**src/rtl/apb_master_n.sv**
```systemverilog
// APB master bridge: turns one-cycle CPU requests into APB transfers on one of
// NUM_SLV address-decoded slaves, with a decode-error path and an ACCESS timeout.
`timescale 1ns/1ps
module apb_master_n #(
  parameter int          NUM_SLV     = 4,
  parameter logic [31:0] BASE_ADDR   = 32'h1000_0000,
  parameter int          REGION_BITS = 12,
  parameter int          TIMEOUT     = 16
) (
  input  logic                  PCLK,
  input  logic                  PRESET,
  input  logic                  transfer,
  input  logic                  write,
  input  logic [31:0]           addr,
  input  logic [31:0]           wdata,
  output logic [31:0]           rdata,
  output logic                  ready,
  output logic                  error,
  output logic [31:0]           PADDR,
  output logic                  PWRITE,
  output logic [31:0]           PWDATA,
  output logic                  PENABLE,
  output logic [NUM_SLV-1:0]    PSEL,
  input  logic [NUM_SLV*32-1:0] PRDATA,
  input  logic [NUM_SLV-1:0]    PREADY,
  input  logic [NUM_SLV-1:0]    PSLVERR
);

  localparam int IDX_W = (NUM_SLV > 1) ? $clog2(NUM_SLV) : 1;
  localparam int CNT_W = (TIMEOUT > 2) ? $clog2(TIMEOUT) : 1;
  localparam logic [CNT_W-1:0] CNT_LAST = CNT_W'((TIMEOUT > 0) ? TIMEOUT - 1 : 0);

  typedef enum logic [1:0] {
    ST_IDLE,
    ST_SETUP,
    ST_ACCESS,
    ST_DECERR
  } state_e;

  state_e             state_q, state_d;
  logic [31:0]        paddr_q, paddr_d;
  logic               pwrite_q, pwrite_d;
  logic [31:0]        pwdata_q, pwdata_d;
  logic [IDX_W-1:0]   idx_q, idx_d;
  logic [CNT_W-1:0]   cnt_q, cnt_d;

  logic [31:0]        offset;
  logic [31:0]        idx_full;
  logic               decode_err;
  logic               sel_ready;
  logic               sel_err;
  logic [31:0]        sel_rdata;
  logic               timeout_hit;

  // Region index is computed on the full 32-bit offset so that far-out
  // addresses cannot alias back into a valid slave after truncation.
  assign offset     = addr - BASE_ADDR;
  assign idx_full   = offset >> REGION_BITS;
  assign decode_err = (addr < BASE_ADDR) || (idx_full >= 32'(NUM_SLV));

  assign sel_ready   = PREADY[idx_q];
  assign sel_err     = PSLVERR[idx_q];
  assign sel_rdata   = PRDATA[{idx_q, 5'b0} +: 32];
  assign timeout_hit = (TIMEOUT > 0) && (cnt_q == CNT_LAST) && !sel_ready;

  // NOTE: every output and next-state signal gets a default before the case;
  // any path that skips an assignment would otherwise infer a latch.
  always_comb begin
    state_d  = state_q;
    paddr_d  = paddr_q;
    pwrite_d = pwrite_q;
    pwdata_d = pwdata_q;
    idx_d    = idx_q;
    cnt_d    = cnt_q;
    ready    = 1'b0;
    error    = 1'b0;
    rdata    = '0;
    PSEL     = '0;
    PENABLE  = 1'b0;

    case (state_q)
      ST_IDLE: begin
        if (transfer) begin
          paddr_d  = addr;
          pwrite_d = write;
          pwdata_d = wdata;
          idx_d    = idx_full[IDX_W-1:0];
          state_d  = decode_err ? ST_DECERR : ST_SETUP;
        end
      end
      ST_SETUP: begin
        PSEL[idx_q] = 1'b1;
        cnt_d       = '0;
        state_d     = ST_ACCESS;
      end
      ST_ACCESS: begin
        PSEL[idx_q] = 1'b1;
        PENABLE     = 1'b1;
        if (sel_ready) begin
          ready   = 1'b1;
          error   = sel_err;
          rdata   = pwrite_q ? 32'h0 : sel_rdata;
          state_d = ST_IDLE;
        end else if (timeout_hit) begin
          ready   = 1'b1;
          error   = 1'b1;
          state_d = ST_IDLE;
        end else begin
          cnt_d = cnt_q + 1'b1;
        end
      end
      ST_DECERR: begin
        ready   = 1'b1;
        error   = 1'b1;
        state_d = ST_IDLE;
      end
      default: state_d = ST_IDLE;
    endcase
  end

  // NOTE: state registers use non-blocking assignments so every flop samples
  // the pre-edge values, independent of statement order.
  always_ff @(posedge PCLK or negedge PRESET) begin
    if (!PRESET) begin
      state_q  <= ST_IDLE;
      paddr_q  <= '0;
      pwrite_q <= 1'b0;
      pwdata_q <= '0;
      idx_q    <= '0;
      cnt_q    <= '0;
    end else begin
      state_q  <= state_d;
      paddr_q  <= paddr_d;
      pwrite_q <= pwrite_d;
      pwdata_q <= pwdata_d;
      idx_q    <= idx_d;
      cnt_q    <= cnt_d;
    end
  end

  assign PADDR  = paddr_q;
  assign PWRITE = pwrite_q;
  assign PWDATA = pwdata_q;

endmodule
```
**config.mk**
```make
export PLATFORM = ihp-sg13g2
export DESIGN_NAME = apb_master_n
export DESIGN_NICKNAME = d
export VERILOG_FILES = /design/src/rtl/apb_master_n.sv
export SDC_FILE = /design/constraint.sdc
export NUM_CORES = 1
export LEC_CHECK = 0
export ABC_AREA = 1
export BUFFER_PORTS_ARGS = -buffer_cell sg13g2_buf_2
export CORE_ASPECT_RATIO = 1.2
export CORE_MARGIN = 20
export CORE_UTILIZATION = 35
export DETAILED_ROUTE_END_ITERATION = 8
export PLACE_DENSITY = 0.77
export SKIP_LAST_GASP = 1
export SLEW_MARGIN = 15
export SYNTH_ARGS = -nofsm -noshare
export SYNTH_HDL_FRONTEND = slang
export SYNTH_SLANG_ARGS = --single-unit
```
**constraint.sdc**
```tcl
create_clock -name PCLK -period 1.34 [get_ports PCLK]
set_input_delay 0.134 -clock PCLK [delete_from_list [all_inputs] [get_ports PCLK]]
set_output_delay 0.134 -clock PCLK [all_outputs]
set_load 0.005 [all_outputs]
```
==> results.yml, run 1 <==
status:
  outcome: "complete, but fails checks"
  violations: "fanout limit, setup timing"
yosys:
  synthMuxAreaShare_pct: 15.5
  netlist_instances: 347
  synth_comb_area_leader: "compound AO/OA/AOI/OAI gates"
  synth_cell_types: 20
  yosysWarningCount: 1
  synth_compound_area_share_pct: 18.9
  syn_area_per_cell_um2: 19.2
  synth-xor-area-share_pct: 0
  synth-simple-area-share_pct: 8.21
  syn_area_um2: 6680
  syn_nets: 551
  ys_ff_latch: 71
  synth-seq-area-share_pct: 52.1
layout:
  drive_gt1_share_pct: 55.2
  fin_area_um2: 10900
  fillerInstances: 968
  nNetsFinal: 929
  fin_cells: 732
  num_antenna_cells: 0
  final_common_cell: "buf_2"
  area_delta_synth_final_pct: 63.1
  final_cell_mix: "buf_2 (329), dfrbpq_1 (68), a22oi_1 (66)"
global_routing:
  overflow: 0
  antenna_found_initial: 0
  grt_max_degree: 17
  grt_pass1_wl_mm: 34.2
  first_global_vias: 4245
  grt_use_total_pct: 9.91
floorplanning:
  tapCellCount: 0
  io-pin-count: 308
  rows: 39
  initial_core_util_pct: 36.0
  die_h_um: 191
  fp.dieW_um: 166
  coreArea_um2: 18500
  fp.dieArea_um2: 31800
clocking:
  clk_latency_ns: 0.29
  cts.sinks: 71
  path_clk_slew_ns: 0.03
  cts_tree: "built"
  numCtsBuffers: 17
  htree_levels: 4
  clockBufferDepth: 2
  cts_root_buffer: "buf_8"
place:
  place.port_buffers: 307
  placed_area_um2: 9730
  place_inst: 685
  place_ws_ns: 0.0337
  post-dp-hpwl_mm: 20.7
  place_congestion: 0.682
drt:
  routed_wl_mm: 24.2
  drcViolationCount: 0
  vias_per_cell: 5.64
  dr.pass1.iters: 4
  vias: 4129
  initialDrtViolationCount: 262
  postRouteAntennaNets: 0
  routedWlPerCell_um: 33.0
timing:
  relSlewSlack_pct: 89.9
  drv_slew: 0
  drv_fanout: 1
  setup_tns_ns: -3.36
  hold_viol: 0
  tightest_slew_ns: 0.254
  fin_skew_ns: 0.00687
  fin_crit_ns: 1.48
  clock.fmax_ghz: 0.676
  setup_viol: 33
  worst_slack_ns: -0.139
  rsz0062_at_grt: "true"
  min_period_over_period_pct: 110
power_and_ir_drop:
  p_int_mw: 8.29
  combPwrFrac_pct: 36.3
  switching_share_pct: 26.9
  peakVddDrop_mv: 13.0
  pwr-share-clk_pct: 22.2
  p_seq_share_pct: 41.5
  power.leakage_nw: 578
  switching_power_mw: 3.04
  power.density_nw_per_um2: 1040
worst_setup_path:
  cp.required_ns: 1.21
  crit_path_start_kind: "register"
  path_class: "register to primary output"
  cp-end-kind: "primary output"
  cp_data_arrival_time_ns: 1.35
  crit_fanout: 7
run:
  cap_violations: 0
hold_path:
  hold_path_class: "input pin to register"
kinds of logic (layout without fill, tap and decap cells):
kind of cell / after synthesis / count (layout)
buffers and inverters: 44 / 429
DFF: 71 / 71
AOI/OAI and AO/OA: 108 / 108
muxes: 57 / 57
and+or+nand+nor: 67 / 67
metal layers:
| layer | wire length (µm) | track usage [%] | vias up |
|---|---|---|---|
| Metal4 | 922 | 0 | 0 |
| Metal1 | - | - | 2096 |
| Metal3 | 12300 | 17.6 | 122 |
| Metal5 | 0 | 0 | - |
| Metal2 | 10900 | 22.6 | 1911 |
flip-flops by register name, summed over array words and instances (netlist names):
name / cells
PWRITE: 1
state_q: 2
PWDATA: 32
PADDR: 32
cnt_q: 4
critical path, cell delays in order, from the launching register on:
cell and delay, ns:
dfrbpq_2 0.22, nor2_2 0.12, buf_1 0.10, buf_1 0.06
buf_1 0.06, buf_1 0.06, buf_1 0.06, buf_1 0.08
a22oi_1 0.10, a21oi_2 0.10, buf_2 0.09
layout make-up:
type	count	area (µm²)	share of cell area, %
Clock inverter	9	49.0	0.450
Multi-Input combinational cell	232	2870	26.3
Inverter	19	112	1.03
Sequential cell	71	3480	32.0
Timing Repair Buffer	384	3630	33.3
Clock buffer	17	749	6.88
what timing repair did:
item / in CTS / in global routing
hold buffers: 2 / 0
endpoints found under the setup margin: 34 / 33
pin swaps: 5 / 7
hold endpoints to repair: 2 / 0
resized for setup: 26 / 11
setup buffers: 10 / 9
power groups by stage:
stage | Sequential (mW) | Clock (mW) | Combinational, mW
3_3_place_gp | 4.68 | 0 | 3.63
2_1_floorplan | 4.64 | 0 | 1.88
4_1_cts | 4.71 | 2.56 | 3.95
3_5_place_dp | 4.71 | 0 | 3.74
5_1_grt | 4.80 | 2.64 | 4.43
6_report | 4.71 | 2.52 | 4.11
synth_stat cells:
library cell | instances | area share, %
mux2_1 | 57 | 15
nand3_1 | 9 | 1.2
nor3_1 | 4 | 0.54
dfrbpq_1 | 71 | 52
nand2_1 | 22 | 2.4
nor2_2 | 4 | 0.65
a21oi_2 | 30 | 6.5
inv_1 | 19 | 1.5
or3_1 | 1 | 0.19
buf_1 | 14 | 1.5
a22oi_1 | 66 | 11
buf_8 | 3 | 1.1
nor2_1 | 20 | 2.2
a21oi_1 | 9 | 1.2
o21ai_1 | 3 | 0.41
buf_4 | 1 | 0.22
buf_2 | 7 | 0.95
nor2b_1 | 3 | 0.41
nor4_1 | 3 | 0.49
nand2b_1 | 1 | 0.14
per-stage QoR:
stage / util [%] / hold slack [ns] / total power [mW]
after CTS: 58.1 / 0.00835 / 11.2
final: 58.7 / 0.0296 / 11.3
after floorplan: - / 0.231 / 6.52
after global routing: 58.7 / 0.00731 / 11.9
after global placement: 52.5 / 0.282 / 8.30
after detailed placement: 52.5 / 0.294 / 8.45
path summary, 6_finish.rpt:
path	startpoint	to	slack, ns	cells after the start
max	PADDR[13]$_DFFE_PN0P_	rdata[14]	-0.14	10
min	addr[24]	PADDR[24]$_DFFE_PN0P_	0.03	3
max reg2reg	state_q[0]$_DFFE_PN0P_	PWDATA[3]$_DFFE_PN0P_	0.17	4
min reg2reg	cnt_q[3]$_DFFE_PN0P_	cnt_q[3]$_DFFE_PN0P_	0.30	2
max in group asynchronous	PRESET	PWDATA[18]$_DFFE_PN0P_	0.89	3
min in group asynchronous	PRESET	PWDATA[8]$_DFFE_PN0P_	0.08	1
Note: power is estimated with default switching activity, not from simulation.
==> inputs of run 2 (changes only) <==
Settings changed: CORE_ASPECT_RATIO 1.2 to 0.75, CORE_UTILIZATION 35 to 43, PLACE_DENSITY 0.77 to 0.91.
==> run 2 against run 1 <==
Effect of this change: the flow still finishes with violations (fanout limit, setup timing); clock power is essentially flat; hold slack improved by 0.0043 ns; via count rose by 5.8%; global-route usage increased by 2.1 points; register-to-register slack about the same; combinational power is essentially flat; critical path type unchanged; critical endpoint is now rdata[11].
==> results.yml, run 2 (same netlist as run 1, synthesis figures left out) <==
drt:
  drcViolationCount: 0
  initialDrtViolationCount: 363
  postRouteAntennaNets: 0
  dr.pass1.iters: 5
  vias_per_cell: 6.00
  routed_wl_mm: 25.4
  routedWlPerCell_um: 34.9
  vias: 4369
worst_setup_path:
  cp-end-kind: "primary output"
  r2r_slack_ns: 0.18
  cp.required_ns: 1.21
  crit_fanout: 7
  timing.critical_path.mode_cell: "buf_8"
  path_delay_family: "simple AND/OR/NAND/NOR gates"
  ff2ff_path_depth: 5
  path_cells: "nor2_2 > nand2_2 > nand2_2 > nor2_2 > or3_1 > buf_8 > buf_8 > a21oi_2 > buf_8"
  critical-path-slowest-cell: "dfrbpq_2"
  cp_data_arrival_time_ns: 1.30
  slowest_delay_ns: 0.21
  crit_path_start_kind: "register"
  timing.rr.end: "PADDR[15]$_DFFE_PN0P_"
  path_class: "register to primary output"
  worstSetupPathDepth: 9
  critPathBufInv: 3
  r2r_start: "state_q[0]$_DFFE_PN0P_"
floorplanning:
  fp.dieW_um: 184
  rows: 27
  io-pin-count: 308
  die_h_um: 148
  initial_core_util_pct: 45.6
  coreArea_um2: 14600
  fp.dieArea_um2: 27200
  tapCellCount: 0
clocking:
  cts_hold_buf: 0
  clk_latency_ns: 0.29
  cts_tree: "built"
  clockBufferDepth: 2
  htree_levels: 4
  numCtsBuffers: 17
  path_clk_slew_ns: 0.03
  cts_root_buffer: "buf_8"
  cts.sinks: 71
global_routing:
  antenna_found_initial: 0
  grt_use_total_pct: 12.0
  busiest_layer: "Metal2"
  grt_pass1_wl_mm: 35.5
  metal3_usage_pct: 16.7
  first_global_vias: 4521
  metal4_usage_pct: 0.0840
  use_metal2_pct: 33.4
  grt_max_degree: 17
  overflow: 0
timing:
  fin_skew_ns: 0.00531
  drv_fanout: 1
  min_period_over_period_pct: 107
  tightest_slew_ns: 0.254
  clock.fmax_ghz: 0.699
  fin_crit_ns: 1.43
  relSlewSlack_pct: 89.9
  worst_slack_ns: -0.0912
  hold_viol: 0
  rsz0062_at_grt: "true"
  drv_slew: 0
  setup_viol: 31
power_and_ir_drop:
  peakVddDrop_mv: 16.6
  power.leakage_nw: 342
  total_power_mw: 11.4
  power.density_nw_per_um2: 1040
place:
  place_congestion: 0.594
  place_ws_ns: 0.0633
  post-dp-hpwl_mm: 21.5
  place.port_buffers: 307
layout:
  nNetsFinal: 925
  num_antenna_cells: 0
  final_common_cell: "buf_2"
  area_delta_synth_final_pct: 63.4
  multi_input_area_um2: 2860
  drive_gt1_share_pct: 54.7
  final_cell_mix: "buf_2 (319), dfrbpq_1 (68), a22oi_1 (66)"
  seq_area_um2: 3480
  fillerInstances: 627
status:
  outcome: "complete, but fails checks"
  violations: "fanout limit, setup timing"
hold_path:
  hold_start: "addr[13]"
  min_path_cells: 3
  min_to: "PADDR[13]$_DFFE_PN0P_"
  hold_path_class: "input pin to register"
run:
  cap_violations: 0
==> run 2: changes by cell type in the layout (fill, tap and decap cells not counted), moves of 2 or more <==
cell / before / now
nor2_2: 6 / 4
dlygate4sd3_1: 2 / 0
buf_1: 40 / 43
buf_2: 329 / 319
buf_8: 12 / 15
nand2_1: 21 / 18
nor2_1: 18 / 20
nand2_2: 1 / 4
==> run 2: worst register-to-register path: stages, from the launching register on <==
cell	delay [ns]
dfrbpq_1	0.23
nor3_1	0.21
buf_8	0.14
buf_2	0.13
buf_2	0.15
mux2_1	0.18
==> run 2: worst max-delay path by stage <==
stage                     startpoint        end
2_1_floorplan  PADDR[13]$_DFFE_PN0P_  rdata[10]
3_3_place_gp   PADDR[13]$_DFFE_PN0P_   rdata[2]
3_5_place_dp   PADDR[13]$_DFFE_PN0P_   rdata[0]
4_1_cts        PADDR[12]$_DFFE_PN0P_  rdata[11]
5_1_grt        PADDR[13]$_DFFE_PN0P_  rdata[11]
6_report       PADDR[13]$_DFFE_PN0P_  rdata[11]
==> run 2: metrics by stage <==
| step | TNS, ns | std cells | hold WS, ns | util [%] | area (µm²) |
|---|---|---|---|---|---|
| floorplan | 0 | 347 | 0.231 | - | 6680 |
| global placement | 0 | 688 | 0.279 | 66.9 | 9800 |
| detailed placement | 0 | 688 | 0.292 | 66.9 | 9800 |
| CTS | -2.14 | 728 | 0.0165 | 74.0 | 10800 |
| global route | -4.66 | 728 | 0.0202 | 74.5 | 10900 |
| finish | -2.25 | 728 | 0.0339 | 74.5 | 10900 |
==> run 2: area by class of cell <==
type | count | share of cell area [%]
Clock buffer | 17 | 6.87
Clock inverter | 9 | 0.449
Inverter | 19 | 0.981
Multi-Input combinational cell | 232 | 26.3
Sequential cell | 71 | 31.9
Timing Repair Buffer | 380 | 33.5
==> run 2: per-layer routing <==
layer   vias up  routed length [µm]
Metal3      217                9480
Metal5        -                   0
Metal2     2067               14600
Metal4        0                1350
Metal1     2085                   -
==> run 2: what timing repair did <==
| item | 4_1_cts | 5_1_grt |
|---|---|---|
| setup endpoints to repair | 33 | 37 |
| endpoints found under the hold margin | 0 | 0 |
| resized for setup | 21 | 8 |
| pin swaps | 6 | 7 |
| gates cloned | 0 | 0 |
| setup buffers | 15 | 2 |
==> run 2: report_power, final <==
group          internal (mW)  switching (mW)  total [mW]
clock network           1.80           0.718        2.52
logic                   2.22            1.92        4.14
registers               4.30           0.406        4.70
==> inputs of run 3 (changes only) <==
Settings changed: ABC_AREA 1 to not set, CORE_ASPECT_RATIO 0.75 to not set, CORE_UTILIZATION 43 to 44.
==> run 3 against run 2 <==
Effect of this change: the run still ends with fanout limit, setup timing unresolved; maximum frequency rose by 2.2%; power rose by 0.67%; synthesized cell count fell by 21%; sequential cell count did not move; register-to-register slack got worse by 0.08 ns; critical path depth fell by 3; synthesized area rose by 7.3%; die area rose by 3.3%; largest power group is now combinational logic.
==> results.yml, run 3 <==
clocking:
  cts_tree: "built"
  path_clk_slew_ns: 0.03
  clk_latency_ns: 0.33
  cts.sinks: 71
  numCtsBuffers: 17
  htree_levels: 4
  clockBufferDepth: 2
  cts_root_buffer: "buf_4"
status:
  violations: "fanout limit, setup timing"
  outcome: "complete, but fails checks"
floorplanning:
  coreArea_um2: 15900
  initial_core_util_pct: 45.1
  io-pin-count: 308
  fp.dieArea_um2: 28100
  die_h_um: 168
  tapCellCount: 0
  fp.dieW_um: 168
  rows: 33
worst_setup_path:
  r2r_start: "state_q[0]$_DFFE_PN0P_"
  cp-end-kind: "primary output"
  cp.required_ns: 1.21
  path_class: "register to primary output"
  crit_path_start_kind: "register"
  crit_fanout: 7
  critPathLaunch: "PADDR[12]$_DFFE_PN0P_"
  cp_data_arrival_time_ns: 1.27
yosys:
  synthTopCellsByArea: "dfrbpq_1 (49%), mux4_1 (18%), mux2_1 (16%)"
  syn_area_um2: 7160
  synth_cell_types: 28
  synth_top_area_cell: "dfrbpq_1"
  syn_nets: 479
  yosys-top-cells-count: "dfrbpq_1 (71), mux2_1 (64), mux4_1 (34)"
  yosys_most_used_dff: "dfrbpq_1"
  synth_top_area_share_pct: 48.6
  yosysWarningCount: 1
  synth-seq-area-share_pct: 48.6
  synth.most_common_cell: "dfrbpq_1"
  ys_ff_latch: 71
  netlist_instances: 275
  syn_area_per_cell_um2: 26.0
timing:
  min_period_over_period_pct: 105
  tightest_slew_ns: 0.255
  setup_viol: 23
  worst_slack_ns: -0.0608
  setup_tns_ns: -0.310
  relSlewSlack_pct: 89.8
  drv_slew: 0
  fin_crit_ns: 1.40
  hold_viol: 0
  fin_skew_ns: 0.00462
  drv_fanout: 1
  rsz0062_at_grt: "true"
  clock.fmax_ghz: 0.714
drt:
  vias: 4007
  dr.pass1.iters: 4
  vias_per_cell: 5.76
  routedWlPerCell_um: 37.8
  postRouteAntennaNets: 0
  drcViolationCount: 0
  initialDrtViolationCount: 187
  routed_wl_mm: 26.3
global_routing:
  overflow: 0
  grt_use_total_pct: 12.1
  grt_max_degree: 17
  first_global_vias: 4182
  antenna_found_initial: 0
  grt_pass1_wl_mm: 36.6
place:
  place.port_buffers: 307
  place_congestion: 0.669
  post-dp-hpwl_mm: 20.2
  placed_area_um2: 10100
layout:
  num_antenna_cells: 0
  final_cell_mix: "buf_2 (319), dfrbpq_1 (67), mux2_1 (64)"
  fin_area_um2: 11700
  nNetsFinal: 893
  drive_gt1_share_pct: 56.9
  area_delta_synth_final_pct: 63.8
  fillerInstances: 602
  final_common_cell: "buf_2"
power_and_ir_drop:
  power.leakage_nw: 393
  power.density_nw_per_um2: 975
  peakVddDrop_mv: 9.91
hold_path:
  hold_start: "wdata[26]"
  hold_path_class: "input pin to register"
run:
  cap_violations: 0
[run 3: changes by cell type after synthesis, moves of 6 or more]
cell	previous run	this run
a22oi_1	66	1
buf_1	14	3
a21oi_2	30	0
nand3_1	9	0
nand2_1	22	6
inv_1	19	4
mux2_1	57	64
nor2b_2	0	30
buf_8	3	9
a21oi_1	9	3
nor2_1	20	6
mux4_1	0	34
[run 3: area by class of cell]
cell class	instances	area, µm²	area share [%]
clock inverters	9	49.0	0.418
repair buffers	417	4450	38.0
clock buffers	17	392	3.34
multi-input cells	177	3320	28.3
flip-flops and latches	71	3490	29.7
inverters	5	30.8	0.263
[run 3: stage by stage]
stage	utilization, %	total power, mW	instances	hold WS, ns	setup WS, ns
floorplan	-	7.65	275	0.230	0.339
global placement	63.3	9.14	608	0.298	0.189
detailed placement	63.3	9.32	609	0.307	0.0635
CTS	72.3	11.2	685	0.00000658	-0.0386
global route	73.9	11.9	696	0.000643	-0.133
finish	73.9	11.4	696	0.0103	-0.0608
[run 3: path summary, 6_finish.rpt]
check | end | slack [ns] | depth (start not counted)
setup / recovery | rdata[17] | -0.06 | 6
hold / removal | PWDATA[26]$_DFFE_PN0P_ | 0.01 | 2
setup reg to reg | PADDR[24]$_DFFE_PN0P_ | 0.10 | 6
hold reg to reg | PWDATA[4]$_DFFE_PN0P_ | 0.32 | 1
max in group asynchronous | PWDATA[12]$_DFFE_PN0P_ | 0.83 | 3
min in group asynchronous | PADDR[22]$_DFFE_PN0P_ | 0.06 | 1
[run 3: critical path: stages (launching register included)]
cell      delay (ns)
dfrbpq_2        0.19
mux4_1          0.21
nand3b_1        0.12
buf_8           0.14
buf_16          0.09
nor2b_2         0.07
buf_2           0.11
[run 3: cell families (layout without fill, tap and decap cells)]
family	Yosys count	in the layout	share of synthesized area [%]
buffers and inverters	27	448	5.32
DFF	71	71	48.6
muxes	98	98	34.3
and+or+nand+nor	67	67	10.2
AOI/OAI and AO/OA	12	12	1.60
[run 3: timing repair]
item	CTS	global route
pin swaps	1	1
hold buffers	47	9
gates resized for setup	34	11
hold endpoints to repair	47	9
setup buffers	3	2
setup endpoints to repair	37	39
[run 3: layer usage]
metal,up-vias,GRT usage (%),wire (µm)
Metal1,1955,-,-
Metal5,-,0,21
Metal4,2,0,521
Metal2,1932,28.9,13200
Metal3,118,20.3,12600
[run 3: power breakdown]
group	internal (mW)	switching [mW]	total, mW
sequential	4.31	0.485	4.80
combinational	3.35	1.77	5.11
clock	0.918	0.602	1.52
total	8.58	2.86	11.4
